File: src/rtl/alu_share_arbiter_pkg.sv
// Shared definitions for the ALU share arbiter: ALU control codes, port ids,
// default widths and the legal-opcode check.
package alu_share_arbiter_pkg;

  localparam int unsigned WIDTH_DEF  = 32;
  localparam int unsigned CTRL_W_DEF = 4;

  localparam logic [3:0] ALU_AND = 4'h0;
  localparam logic [3:0] ALU_OR  = 4'h1;
  localparam logic [3:0] ALU_ADD = 4'h2;
  localparam logic [3:0] ALU_XOR = 4'h3;
  localparam logic [3:0] ALU_SLL = 4'h4;
  localparam logic [3:0] ALU_SRL = 4'h5;
  localparam logic [3:0] ALU_SUB = 4'h6;
  localparam logic [3:0] ALU_SLT = 4'h7;
  localparam logic [3:0] ALU_SRA = 4'h8;
  localparam logic [3:0] ALU_BEQ = 4'h9;
  localparam logic [3:0] ALU_BNE = 4'hA;
  localparam logic [3:0] ALU_NOR = 4'hC;

  typedef enum logic {
    PORT_EX  = 1'b0,
    PORT_SEQ = 1'b1
  } port_e;

  function automatic logic alu_op_legal(input logic [CTRL_W_DEF-1:0] ctrl);
    case (ctrl)
      ALU_AND, ALU_OR, ALU_ADD, ALU_XOR, ALU_SLL, ALU_SRL,
      ALU_SUB, ALU_SLT, ALU_SRA, ALU_BEQ, ALU_BNE, ALU_NOR: return 1'b1;
      default: return 1'b0;
    endcase
  endfunction

endpackage

File: src/rtl/alu_share_arbiter_if.sv
// Request/response and ALU-side signals of the ALU share arbiter.
// slave = arbiter view, master = requesters plus external ALU.
interface alu_share_arbiter_if
  import alu_share_arbiter_pkg::*;
#(
  parameter int unsigned WIDTH  = WIDTH_DEF,
  parameter int unsigned CTRL_W = CTRL_W_DEF
) ();

  logic [1:0]        req_valid;
  logic [1:0]        req_ready;
  logic [WIDTH-1:0]  req_a0, req_a1;
  logic [WIDTH-1:0]  req_b0, req_b1;
  logic [CTRL_W-1:0] req_ctrl0, req_ctrl1;
  logic [WIDTH-1:0]  alu_a, alu_b;
  logic [CTRL_W-1:0] alu_ctrl;
  logic [WIDTH-1:0]  alu_c;
  logic              alu_zero;
  logic [1:0]        rsp_valid;
  logic [1:0]        rsp_ready;
  logic [WIDTH-1:0]  rsp_data0, rsp_data1;
  logic              rsp_zero0, rsp_zero1;
  logic              rsp_err0, rsp_err1;

  modport slave (
    input  req_valid, req_a0, req_a1, req_b0, req_b1, req_ctrl0, req_ctrl1,
    input  alu_c, alu_zero, rsp_ready,
    output req_ready, alu_a, alu_b, alu_ctrl,
    output rsp_valid, rsp_data0, rsp_data1, rsp_zero0, rsp_zero1, rsp_err0, rsp_err1
  );

  modport master (
    output req_valid, req_a0, req_a1, req_b0, req_b1, req_ctrl0, req_ctrl1,
    output alu_c, alu_zero, rsp_ready,
    input  req_ready, alu_a, alu_b, alu_ctrl,
    input  rsp_valid, rsp_data0, rsp_data1, rsp_zero0, rsp_zero1, rsp_err0, rsp_err1
  );

endinterface

File: src/rtl/alu_share_arbiter_rr_arb2.sv
// Two-way grant logic: round-robin with a last-winner pointer, or fixed
// priority to port 0 with a saturating wait counter that forces port 1 through.
module rr_arb2
  import alu_share_arbiter_pkg::*;
#(
  parameter int unsigned PRIO_MODE = 0,
  parameter int unsigned MAX_WAIT  = 4
) (
  input  logic       clk,
  input  logic       rst_n,
  input  logic [1:0] i_elig,
  output logic [1:0] o_grant
);

  localparam int unsigned CNT_W = $clog2(MAX_WAIT + 1);
  typedef logic [CNT_W-1:0] cnt_t;
  localparam cnt_t CNT_MAX = cnt_t'(MAX_WAIT);

  port_e r_ptr;
  cnt_t  r_wait;

  always_comb begin
    o_grant = i_elig;
    if (i_elig == 2'b11) begin
      if (PRIO_MODE == 0) o_grant = (r_ptr == PORT_EX) ? 2'b10 : 2'b01;
      else                o_grant = (r_wait == CNT_MAX) ? 2'b10 : 2'b01;
    end
  end

  // Wait count is not cleared while port 1 is idle; it only resets on a port 1 grant.
  always_ff @(posedge clk or negedge rst_n) begin
    if (!rst_n) begin
      r_ptr  <= PORT_EX;
      r_wait <= '0;
    end else begin
      if (o_grant[1])      r_ptr <= PORT_SEQ;
      else if (o_grant[0]) r_ptr <= PORT_EX;

      if (o_grant[1])                            r_wait <= '0;
      else if (i_elig[1] && (r_wait != CNT_MAX)) r_wait <= r_wait + cnt_t'(1);
    end
  end

endmodule

File: src/rtl/alu_share_arbiter.sv
// Shares one external combinational ALU between the EX stage (port 0) and the
// mul/div/shift sequencer (port 1): issue register plus one response slot per port.
module alu_share_arbiter
  import alu_share_arbiter_pkg::*;
#(
  parameter int unsigned WIDTH     = WIDTH_DEF,
  parameter int unsigned CTRL_W    = CTRL_W_DEF,
  parameter int unsigned PRIO_MODE = 0,
  parameter int unsigned MAX_WAIT  = 4
) (
  input logic               clk,
  input logic               rst_n,
  alu_share_arbiter_if.slave bus
);

  logic [1:0]        w_elig, w_grant, w_capture;
  logic              r_iss_valid;
  port_e             r_iss_port;
  logic [WIDTH-1:0]  r_alu_a, r_alu_b;
  logic [CTRL_W-1:0] r_alu_ctrl;
  logic [1:0]        r_rsp_valid, r_rsp_zero, r_rsp_err;
  logic [WIDTH-1:0]  r_rsp_data [2];
  logic              w_legal, w_is_branch, w_res_zero;
  logic [WIDTH-1:0]  w_res_data;

  // One outstanding op per port, so a granted op always finds its slot free.
  assign w_elig[0] = bus.req_valid[0] && !(r_iss_valid && (r_iss_port == PORT_EX))
                     && (!r_rsp_valid[0] || bus.rsp_ready[0]);
  assign w_elig[1] = bus.req_valid[1] && !(r_iss_valid && (r_iss_port == PORT_SEQ))
                     && (!r_rsp_valid[1] || bus.rsp_ready[1]);

  rr_arb2 #(
    .PRIO_MODE (PRIO_MODE),
    .MAX_WAIT  (MAX_WAIT)
  ) u_arb (
    .clk     (clk),
    .rst_n   (rst_n),
    .i_elig  (w_elig),
    .o_grant (w_grant)
  );

  always_ff @(posedge clk or negedge rst_n) begin
    if (!rst_n) begin
      r_iss_valid <= 1'b0;
      r_iss_port  <= PORT_EX;
      r_alu_a     <= '0;
      r_alu_b     <= '0;
      r_alu_ctrl  <= CTRL_W'(ALU_ADD);
    end else if (w_grant[1]) begin
      r_iss_valid <= 1'b1;
      r_iss_port  <= PORT_SEQ;
      r_alu_a     <= bus.req_a1;
      r_alu_b     <= bus.req_b1;
      r_alu_ctrl  <= bus.req_ctrl1;
    end else if (w_grant[0]) begin
      r_iss_valid <= 1'b1;
      r_iss_port  <= PORT_EX;
      r_alu_a     <= bus.req_a0;
      r_alu_b     <= bus.req_b0;
      r_alu_ctrl  <= bus.req_ctrl0;
    end else begin
      r_iss_valid <= 1'b0;
    end
  end

  assign w_legal     = alu_op_legal(r_alu_ctrl);
  assign w_is_branch = (r_alu_ctrl == CTRL_W'(ALU_BEQ)) || (r_alu_ctrl == CTRL_W'(ALU_BNE));
  assign w_res_data  = w_legal ? bus.alu_c : '0;
  assign w_res_zero  = w_is_branch && bus.alu_zero;
  assign w_capture[0] = r_iss_valid && (r_iss_port == PORT_EX);
  assign w_capture[1] = r_iss_valid && (r_iss_port == PORT_SEQ);

  always_ff @(posedge clk or negedge rst_n) begin
    if (!rst_n) begin
      r_rsp_valid <= '0;
      r_rsp_zero  <= '0;
      r_rsp_err   <= '0;
      for (int unsigned i = 0; i < 2; i++) r_rsp_data[i] <= '0;
    end else begin
      for (int unsigned i = 0; i < 2; i++) begin
        if (w_capture[i]) begin
          r_rsp_valid[i] <= 1'b1;
          r_rsp_data[i]  <= w_res_data;
          r_rsp_zero[i]  <= w_res_zero;
          r_rsp_err[i]   <= !w_legal;
        end else if (bus.rsp_ready[i]) begin
          r_rsp_valid[i] <= 1'b0;
        end
      end
    end
  end

  assign bus.req_ready = w_grant;
  assign bus.alu_a     = r_alu_a;
  assign bus.alu_b     = r_alu_b;
  assign bus.alu_ctrl  = r_alu_ctrl;
  assign bus.rsp_valid = r_rsp_valid;
  assign bus.rsp_data0 = r_rsp_data[0];
  assign bus.rsp_data1 = r_rsp_data[1];
  assign bus.rsp_zero0 = r_rsp_zero[0];
  assign bus.rsp_zero1 = r_rsp_zero[1];
  assign bus.rsp_err0  = r_rsp_err[0];
  assign bus.rsp_err1  = r_rsp_err[1];

endmodule

File: src/flat_wrapper.sv
// flat-port wrapper written by rule: the top's interface ports become plain ports
module alu_share_arbiter_flat import alu_share_arbiter_pkg::*;
#(
  parameter int unsigned WIDTH     = WIDTH_DEF,
  parameter int unsigned CTRL_W    = CTRL_W_DEF,
  parameter int unsigned PRIO_MODE = 0,
  parameter int unsigned MAX_WAIT  = 4
)
  (clk, rst_n, bus_req_valid, bus_req_a0, bus_req_a1, bus_req_b0, bus_req_b1, bus_req_ctrl0, bus_req_ctrl1, bus_alu_c, bus_alu_zero, bus_rsp_ready, bus_req_ready, bus_alu_a, bus_alu_b, bus_alu_ctrl, bus_rsp_valid, bus_rsp_data0, bus_rsp_data1, bus_rsp_zero0, bus_rsp_zero1, bus_rsp_err0, bus_rsp_err1);
  alu_share_arbiter_if #(.WIDTH(WIDTH), .CTRL_W(CTRL_W)) bus_i ();
  input logic clk;
  input logic rst_n;
  input wire logic [$bits(bus_i.req_valid)-1:0] bus_req_valid;
  input wire logic [$bits(bus_i.req_a0)-1:0] bus_req_a0;
  input wire logic [$bits(bus_i.req_a1)-1:0] bus_req_a1;
  input wire logic [$bits(bus_i.req_b0)-1:0] bus_req_b0;
  input wire logic [$bits(bus_i.req_b1)-1:0] bus_req_b1;
  input wire logic [$bits(bus_i.req_ctrl0)-1:0] bus_req_ctrl0;
  input wire logic [$bits(bus_i.req_ctrl1)-1:0] bus_req_ctrl1;
  input wire logic [$bits(bus_i.alu_c)-1:0] bus_alu_c;
  input wire logic [$bits(bus_i.alu_zero)-1:0] bus_alu_zero;
  input wire logic [$bits(bus_i.rsp_ready)-1:0] bus_rsp_ready;
  output wire logic [$bits(bus_i.req_ready)-1:0] bus_req_ready;
  output wire logic [$bits(bus_i.alu_a)-1:0] bus_alu_a;
  output wire logic [$bits(bus_i.alu_b)-1:0] bus_alu_b;
  output wire logic [$bits(bus_i.alu_ctrl)-1:0] bus_alu_ctrl;
  output wire logic [$bits(bus_i.rsp_valid)-1:0] bus_rsp_valid;
  output wire logic [$bits(bus_i.rsp_data0)-1:0] bus_rsp_data0;
  output wire logic [$bits(bus_i.rsp_data1)-1:0] bus_rsp_data1;
  output wire logic [$bits(bus_i.rsp_zero0)-1:0] bus_rsp_zero0;
  output wire logic [$bits(bus_i.rsp_zero1)-1:0] bus_rsp_zero1;
  output wire logic [$bits(bus_i.rsp_err0)-1:0] bus_rsp_err0;
  output wire logic [$bits(bus_i.rsp_err1)-1:0] bus_rsp_err1;
  assign bus_i.req_valid = bus_req_valid;
  assign bus_i.req_a0 = bus_req_a0;
  assign bus_i.req_a1 = bus_req_a1;
  assign bus_i.req_b0 = bus_req_b0;
  assign bus_i.req_b1 = bus_req_b1;
  assign bus_i.req_ctrl0 = bus_req_ctrl0;
  assign bus_i.req_ctrl1 = bus_req_ctrl1;
  assign bus_i.alu_c = bus_alu_c;
  assign bus_i.alu_zero = bus_alu_zero;
  assign bus_i.rsp_ready = bus_rsp_ready;
  assign bus_req_ready = bus_i.req_ready;
  assign bus_alu_a = bus_i.alu_a;
  assign bus_alu_b = bus_i.alu_b;
  assign bus_alu_ctrl = bus_i.alu_ctrl;
  assign bus_rsp_valid = bus_i.rsp_valid;
  assign bus_rsp_data0 = bus_i.rsp_data0;
  assign bus_rsp_data1 = bus_i.rsp_data1;
  assign bus_rsp_zero0 = bus_i.rsp_zero0;
  assign bus_rsp_zero1 = bus_i.rsp_zero1;
  assign bus_rsp_err0 = bus_i.rsp_err0;
  assign bus_rsp_err1 = bus_i.rsp_err1;
  alu_share_arbiter #(.WIDTH(WIDTH), .CTRL_W(CTRL_W), .PRIO_MODE(PRIO_MODE), .MAX_WAIT(MAX_WAIT)) u_core (.clk(clk), .rst_n(rst_n), .bus(bus_i));
endmodule
File: config.mk
export PLATFORM = ihp-sg13g2
export DESIGN_NAME = alu_share_arbiter_flat
export DESIGN_NICKNAME = d
export VERILOG_FILES = /design/src/rtl/alu_share_arbiter_pkg.sv /design/src/rtl/alu_share_arbiter_if.sv /design/src/rtl/alu_share_arbiter_rr_arb2.sv /design/src/rtl/alu_share_arbiter.sv /design/src/flat_wrapper.sv
export SDC_FILE = /design/constraint.sdc
export NUM_CORES = 1
export LEC_CHECK = 0
export BUFFER_PORTS_ARGS = -buffer_cell sg13g2_buf_4
export CAP_MARGIN = 20
export CORE_UTILIZATION = 58
export DETAILED_ROUTE_END_ITERATION = 10
export PLACE_DENSITY = 0.85
export SLEW_MARGIN = 20
export SYNTH_ARGS = -nofsm -noshare
export SYNTH_HDL_FRONTEND = slang
export SYNTH_SLANG_ARGS = --single-unit
File: constraint.sdc
create_clock -name clk -period 2 [get_ports clk]
set_clock_uncertainty 0.2 [all_clocks]
set_input_delay 0.1 -clock clk [delete_from_list [all_inputs] [get_ports clk]]
set_output_delay 0.1 -clock clk [all_outputs]
set_load 0.02 [all_outputs]
==> results of run 1 <==
[stage by stage]
stage	cells	instance area [um^2]	setup WS, ns
final	1805	27400	-0.216
after global placement	1512	22000	0.470
after CTS	1804	27300	0.0149
after detailed placement	1512	22000	0.377
after global routing	1805	27400	-0.151
after floorplan	1112	16900	0.693
[tightest hold or removal path: cells and delay by family]
kind	cells	cell delay, ns
buffers and inverters	1	0.06
AO/OA/AOI/OAI	2	0.24
AND/OR/NAND/NOR	2	0.21
[registers in the layout, indices dropped and copies added, names as in the netlist, 2 cells and up]
signal                cells
u_core.bus.rsp_valid      2
u_core.r_rsp_err          2
u_core.bus.rsp_data1     32
u_core.bus.alu_a         32
u_core.bus.rsp_data0     32
u_core.bus.alu_b         32
u_core.r_rsp_zero         2
u_core.bus.alu_ctrl       4
[timing repair]
action / 4_1_cts / 5_1_grt
setup buffers: 0 / 1
hold buffers: 231 / 0
resized for setup: 0 / 39
endpoints found under the setup margin: 0 / 53
endpoints found under the hold margin: 158 / 0
[cells in the mapped netlist (all sizes together) (2+ instances only)]
master	count	area, um^2
mux2	64	1160
nor2	71	519
buf	125	1080
a22oi	2	21.7
nor3	67	608
nand2b	139	1270
a21oi	34	308
a221oi	137	1990
inv	104	566
nor2b	69	626
dfrbpq	140	6860
a21o	135	1710
o21ai	7	63.5
and2	2	18.1
nand2	13	94.3
[report_power, final]
group	internal, mW	switching, mW
clock network	2.39	1.29
logic	3.75	4.52
registers	5.62	0.809
[kinds of logic (layout without fill, tap and decap cells)]
group | Yosys count | after routing
flip-flops | 140 | 140
buffers and inverters | 229 | 922
AO/OA/AOI/OAI | 315 | 315
XOR/XNOR | 1 | 1
AND/OR/NAND/NOR | 363 | 363
multiplexers | 64 | 64
[worst max path at each step]
stage,startpoint,slack [ns],endpoint
floorplan,u_core.bus.rsp_valid[0],0.69,u_core.bus.alu_b[14]
global placement,u_core.bus.rsp_valid[1],0.47,u_core.bus.alu_b[28]
detailed placement,u_core.bus.rsp_valid[1],0.38,u_core.bus.alu_a[30]
CTS,u_core.r_iss_port,0.01,u_core.bus.alu_a[20]
global route,bus_req_valid[1],-0.15,u_core.bus.alu_a[14]
finish,bus_req_valid[1],-0.22,u_core.bus.alu_a[14]
[cell usage in the layout (no fill, tap or decap)]
cell type,instances
a21o_1,135
a21oi_1,34
a221oi_1,137
a22oi_1,2
and2_1,1
and2_2,1
buf_1,174
buf_16,16
buf_2,34
buf_4,318
buf_8,33
dfrbpq_1,139
dfrbpq_2,1
dlygate4sd3_1,231
inv_1,116
mux2_1,64
nand2_1,13
nand2b_1,138
nand2b_2,1
nand3b_1,1
nand4_1,1
nor2_1,70
nor2_2,1
nor2b_1,68
nor2b_2,1
nor3_1,67
o21ai_1,7
xnor2_1,1
[layer usage]
metal | part of all wire (%) | routed length (um)
Metal3 | 34 | 28900
Metal2 | 39 | 33500
Metal4 | 27 | 22900
Metal5 | 1.0 | 886
[final cells by class]
cell class                 instances  area share [%]
inverter                         104            2.07
timing repair buffer             757            36.4
multi-input combinational        743            30.8
clock buffer                      49            5.49
sequential                       140            25.0
clock inverter                    12           0.238
==> results.json, run 1 <==
{
  "status": "finished with violations",
  "violations": "max-fanout violations, negative setup slack",
  "initial_utilization_pct": 59.8,
  "track_usage_pct": 22.6,
  "synth_mux_area_share_pct": 6.86,
  "dp_hpwl_mm": 38.2,
  "p_leak_nw": 465,
  "final-max-slew-violation-count": 0,
  "hold_path_startpoint": "bus_req_a1[0]",
  "num_rows": 44,
  "crit_buf_inv": 6,
  "drc": 0,
  "r2r_cells": 8,
  "syn_area_per_cell_um2": 15.2,
  "clockBufferDepth": 3,
  "grt.metal3_usage_pct": 27.5,
  "grt_max_degree": 17,
  "insertion_delay_ns": 0.38,
  "ys.flop_type": "dfrbpq_1",
  "cp_slowest_stage_delay_ns": 0.37,
  "setup_viol": 17,
  "max_freq_mhz": 451,
  "finalCriticalPeriod_ns": 2.22,
  "path_cells": "dlygate4sd3_1 > buf_4 > buf_1 > buf_2 > buf_1 > nand2b_1 > nor3_1 > a21o_1 > dlygate4sd3_1 > a221oi_1",
  "reg2reg_to": "u_core.bus.alu_a[9]",
  "drv_fanout": 1,
  "synth_compound_area_share_pct": 24.2,
  "power.density_nw_per_um2": 671,
  "route.vias.total": 14761,
  "synth-xor-area-share_pct": 0.0857,
  "ir_worst_vdd_v": 0.00851,
  "cts_buffers": 49,
  "path_class": "in -> reg",
  "synth-simple-area-share_pct": 18.6,
  "yosysSeqAreaShare_pct": 40.5,
  "grt_first_pass_wirelength_mm": 106,
  "die-area_um2": 42400,
  "synth.cell_area_um2": 16900,
  "worst_slack_ns": -0.216,
  "synth_comb_area_leader": "compound AO/OA/AOI/OAI gates",
  "holdWs_ns": 0.0819,
  "ant_nets": 0,
  "nNetsFinal": 1970,
  "setup_tns_ns": -0.916,
  "die_h_um": 206,
  "grt_overflow_total": 0,
  "required_ns": 2.02,
  "grt_util_metal4_pct": 8.12,
  "synthToLayoutAreaGrowth_pct": 61.7,
  "antenna_found_initial": 0,
  "fin_crit_sh_pct": 111,
  "hp-class": "in -> reg",
  "grt_pass1_vias": 12751,
  "start_kind": "primary input",
  "path_max_fanout": 8,
  "crit_path_end_kind": "flip-flop",
  "fillers": 341,
  "route.detailed.wl_per_inst_um": 47.8,
  "cap_violations": 0,
  "portBuffers": 314,
  "regArea_um2": 6860,
  "power.total_mw": 18.4,
  "cts.sinks": 140,
  "grtUsagemetal2_pct": 59.4,
  "cts_tree": "done",
  "timing.slew.headroom_pct": 80.0,
  "grt-busiest-layer": "Metal2",
  "nWellTaps": 0,
  "drt_iter0_markers": 2920,
  "syn_inst": 1112,
  "globalplace.congestion": 0.566,
  "r2r_slack_ns": -0.06,
  "yosys_warnings": 1,
  "via_per_inst": 8.18,
  "routed_wirelength_mm": 86.2,
  "io_pins": 315,
  "slowest_stage": "dlygate4sd3_1",
  "cp.depth": 10,
  "r2r_start": "u_core.r_iss_port",
  "synth_seq_cells": 140,
  "min_path_cells": 5,
  "n_antenna_cell": 0,
  "drive_gt1_share_pct": 22.5,
  "cts_root_buffer": "buf_8",
  "synth_fp_nets": 1287,
  "hold_viol_final": 0,
  "worstPathArrival_ns": 2.23,
  "cts_htree_levels": 5,
  "critPathTopFamily": "buffers and inverters",
  "drt_first_pass_iters": 5,
  "worst_slew_pin_slew_ns": 0.502,
  "path_clk_slew_ns": 0.03,
  "whs_endpoint": "u_core.bus.alu_a[0]",
  "multiInputGateArea_um2": 8430,
  "die_w_um": 206,
  "coreArea_um2": 28300,
  "yosysUniqueCellTypes": 23,
  "post-route-util_pct": 96.6
}
(Power assumes the default switching activity.)
==> run 2, diff against run 1 <==
CORE_ASPECT_RATIO = 0.6   (was not set)
==> run 2 against run 1 <==
Compared with the run above: the flow still finishes with violations (max-fanout violations, negative setup slack); combinational power is 0.6% lower; first-iteration DRC count is 2.5% lower; sequential power hardly changed; worst hold slack worse by 0.054 ns; fmax is 1.8% higher; highest routed layer unchanged; routed wire length is 0.74% lower; die area is 0.92% higher; via count is 0.42% lower; sequential cell count stayed put; final cell count is 0.11% higher; critical path depth is 1 lower; clock power hardly changed; critical endpoint is now u_core.bus.alu_a[15].
==> results.json, run 2 (synthesized netlist as in run 1, its figures left out) <==
{
  "drt_first_pass_iters": 5,
  "start_kind": "flip-flop",
  "initial_utilization_pct": 59.8,
  "final_common_cell": "buf_4",
  "grt_first_pass_wirelength_mm": 111,
  "drive_gt1_share_pct": 22.5,
  "cts.sinks": 140,
  "hp-class": "in -> reg",
  "num_rows": 34,
  "r2r_cells": 9,
  "track_usage_pct": 22.9,
  "reg2reg_to": "u_core.bus.alu_a[15]",
  "globalplace.congestion": 0.571,
  "r2r_start": "u_core.r_iss_port",
  "metal2Wirelength_mm": 33.3,
  "cts_buffers": 49,
  "portBuffers": 314,
  "grt_max_degree": 17,
  "nWellTaps": 0,
  "clockBufferDepth": 3,
  "die_w_um": 256,
  "final-max-slew-violation-count": 0,
  "path_class": "reg -> reg",
  "antenna_found_initial": 0,
  "routed_wirelength_mm": 85.5,
  "holdWs_ns": 0.0280,
  "cts_root_buffer": "buf_8",
  "ant_nets": 0,
  "cap_violations": 0,
  "path_max_fanout": 8,
  "grt_overflow_total": 0,
  "path_clk_slew_ns": 0.04,
  "hold_path_startpoint": "bus_req_a1[11]",
  "power.density_nw_per_um2": 671,
  "route.vias.total": 14699,
  "metal4WireLength_mm": 20.8,
  "drv_fanout": 1,
  "insertion_delay_ns": 0.37,
  "drt_iter0_markers": 2847,
  "hold_viol_final": 0,
  "route.detailed.wl_per_inst_um": 47.3,
  "numPlacedInstances": 1521,
  "top_layer": "Metal5",
  "whs_endpoint": "u_core.bus.alu_a[11]",
  "max_freq_mhz": 459,
  "dp_hpwl_mm": 39.6,
  "fin_crit_sh_pct": 109,
  "die_h_um": 167,
  "grt_pass1_vias": 13055,
  "r2r_slack_ns": -0.18,
  "nNetsFinal": 1972,
  "setup_viol": 29,
  "cts_tree": "done",
  "fillers": 360,
  "final_cell_mix": "319 x buf_4, 223 x dlygate4sd3_1, 185 x buf_1",
  "n_antenna_cell": 0,
  "worst_slack_ns": -0.177,
  "worst_slew_pin_slew_ns": 0.454,
  "min_path_cells": 5,
  "violations": "max-fanout violations, negative setup slack",
  "cts_htree_levels": 5,
  "io_pins": 315,
  "ir_worst_vdd_v": 0.0113,
  "synthToLayoutAreaGrowth_pct": 61.5,
  "stdcell_count": 1807,
  "wl_metal3_mm": 30.2,
  "required_ns": 2.01,
  "drc": 0,
  "coreArea_um2": 28300,
  "die-area_um2": 42800,
  "status": "finished with violations",
  "via_per_inst": 8.13,
  "finalCriticalPeriod_ns": 2.18,
  "timing.slew.headroom_pct": 81.9,
  "p_leak_nw": 461,
  "crit_path_end_kind": "flip-flop",
  "worstPathArrival_ns": 2.19
}
run 2: cell types whose count changed in the layout (fill, tap and decap cells not counted), sizes merged:
cell         previous run  this run
buf                   575       585
dlygate4sd3           231       223
run 2: worst max-delay path, stage by stage, from the launching register on:
cell and delay (ns):
dfrbpq_1 0.25, buf_4 0.16, buf_2 0.13, buf_1 0.17
buf_2 0.17, buf_2 0.14, nor3_1 0.09, a21o_1 0.14
dlygate4sd3_1 0.40, a221oi_1 0.16
run 2: worst max-delay path by stage:
stage,start,cells after the start,end,slack [ns]
floorplan,u_core.bus.rsp_valid[0],9,u_core.bus.alu_b[14],0.69
global placement,u_core.bus.rsp_valid[1],6,u_core.bus.alu_b[9],0.39
detailed placement,u_core.bus.rsp_valid[1],6,u_core.bus.alu_b[16],0.25
CTS,u_core.bus.rsp_valid[0],8,u_core.bus.alu_b[20],0.02
global route,u_core.r_iss_port,9,u_core.bus.alu_a[15],-0.17
finish,u_core.r_iss_port,9,u_core.bus.alu_a[15],-0.18
run 2: final cells by class:
type,instances,area [um^2],share of cell area [%]
Clock inverter,12,65.3,0.239
Timing Repair Buffer,759,9900,36.2
Clock buffer,49,1500,5.50
Inverter,104,566,2.07
Multi-Input combinational cell,743,8440,30.9
Sequential cell,140,6860,25.1
run 2: timing repair:
action                     4_1_cts  5_1_grt
hold endpoints to repair       151        0
setup endpoints to repair        0       50
setup buffers                    0        2
gates resized for setup          0       32
hold buffers                   223        0
run 2: report_power, final:
group | total [mW] | switching [mW] | internal, mW
registers | 6.44 | 0.819 | 5.62
logic | 8.22 | 4.50 | 3.72
clock network | 3.69 | 1.29 | 2.39
total | 18.3 | 6.61 | 11.7
run 2: metrics by stage:
stage	total power, mW	instance area (um^2)	util (%)	TNS, ns	setup slack (ns)
2_1_floorplan	9.74	16900	-	0	0.693
3_3_place_gp	12.5	22000	77.8	0	0.385
3_5_place_dp	12.6	22000	77.8	0	0.250
4_1_cts	16.9	27200	96.2	0	0.0192
5_1_grt	18.7	27300	96.6	-1.27	-0.168
6_report	18.3	27300	96.6	-1.13	-0.177
run 2: routing by layer:
layer | up-vias | GRT usage, %
Metal1 | 5406 | -
Metal2 | 6671 | 58.4
Metal3 | 2392 | 30.4
Metal4 | 230 | 6.63
Metal5 | - | 0.0647
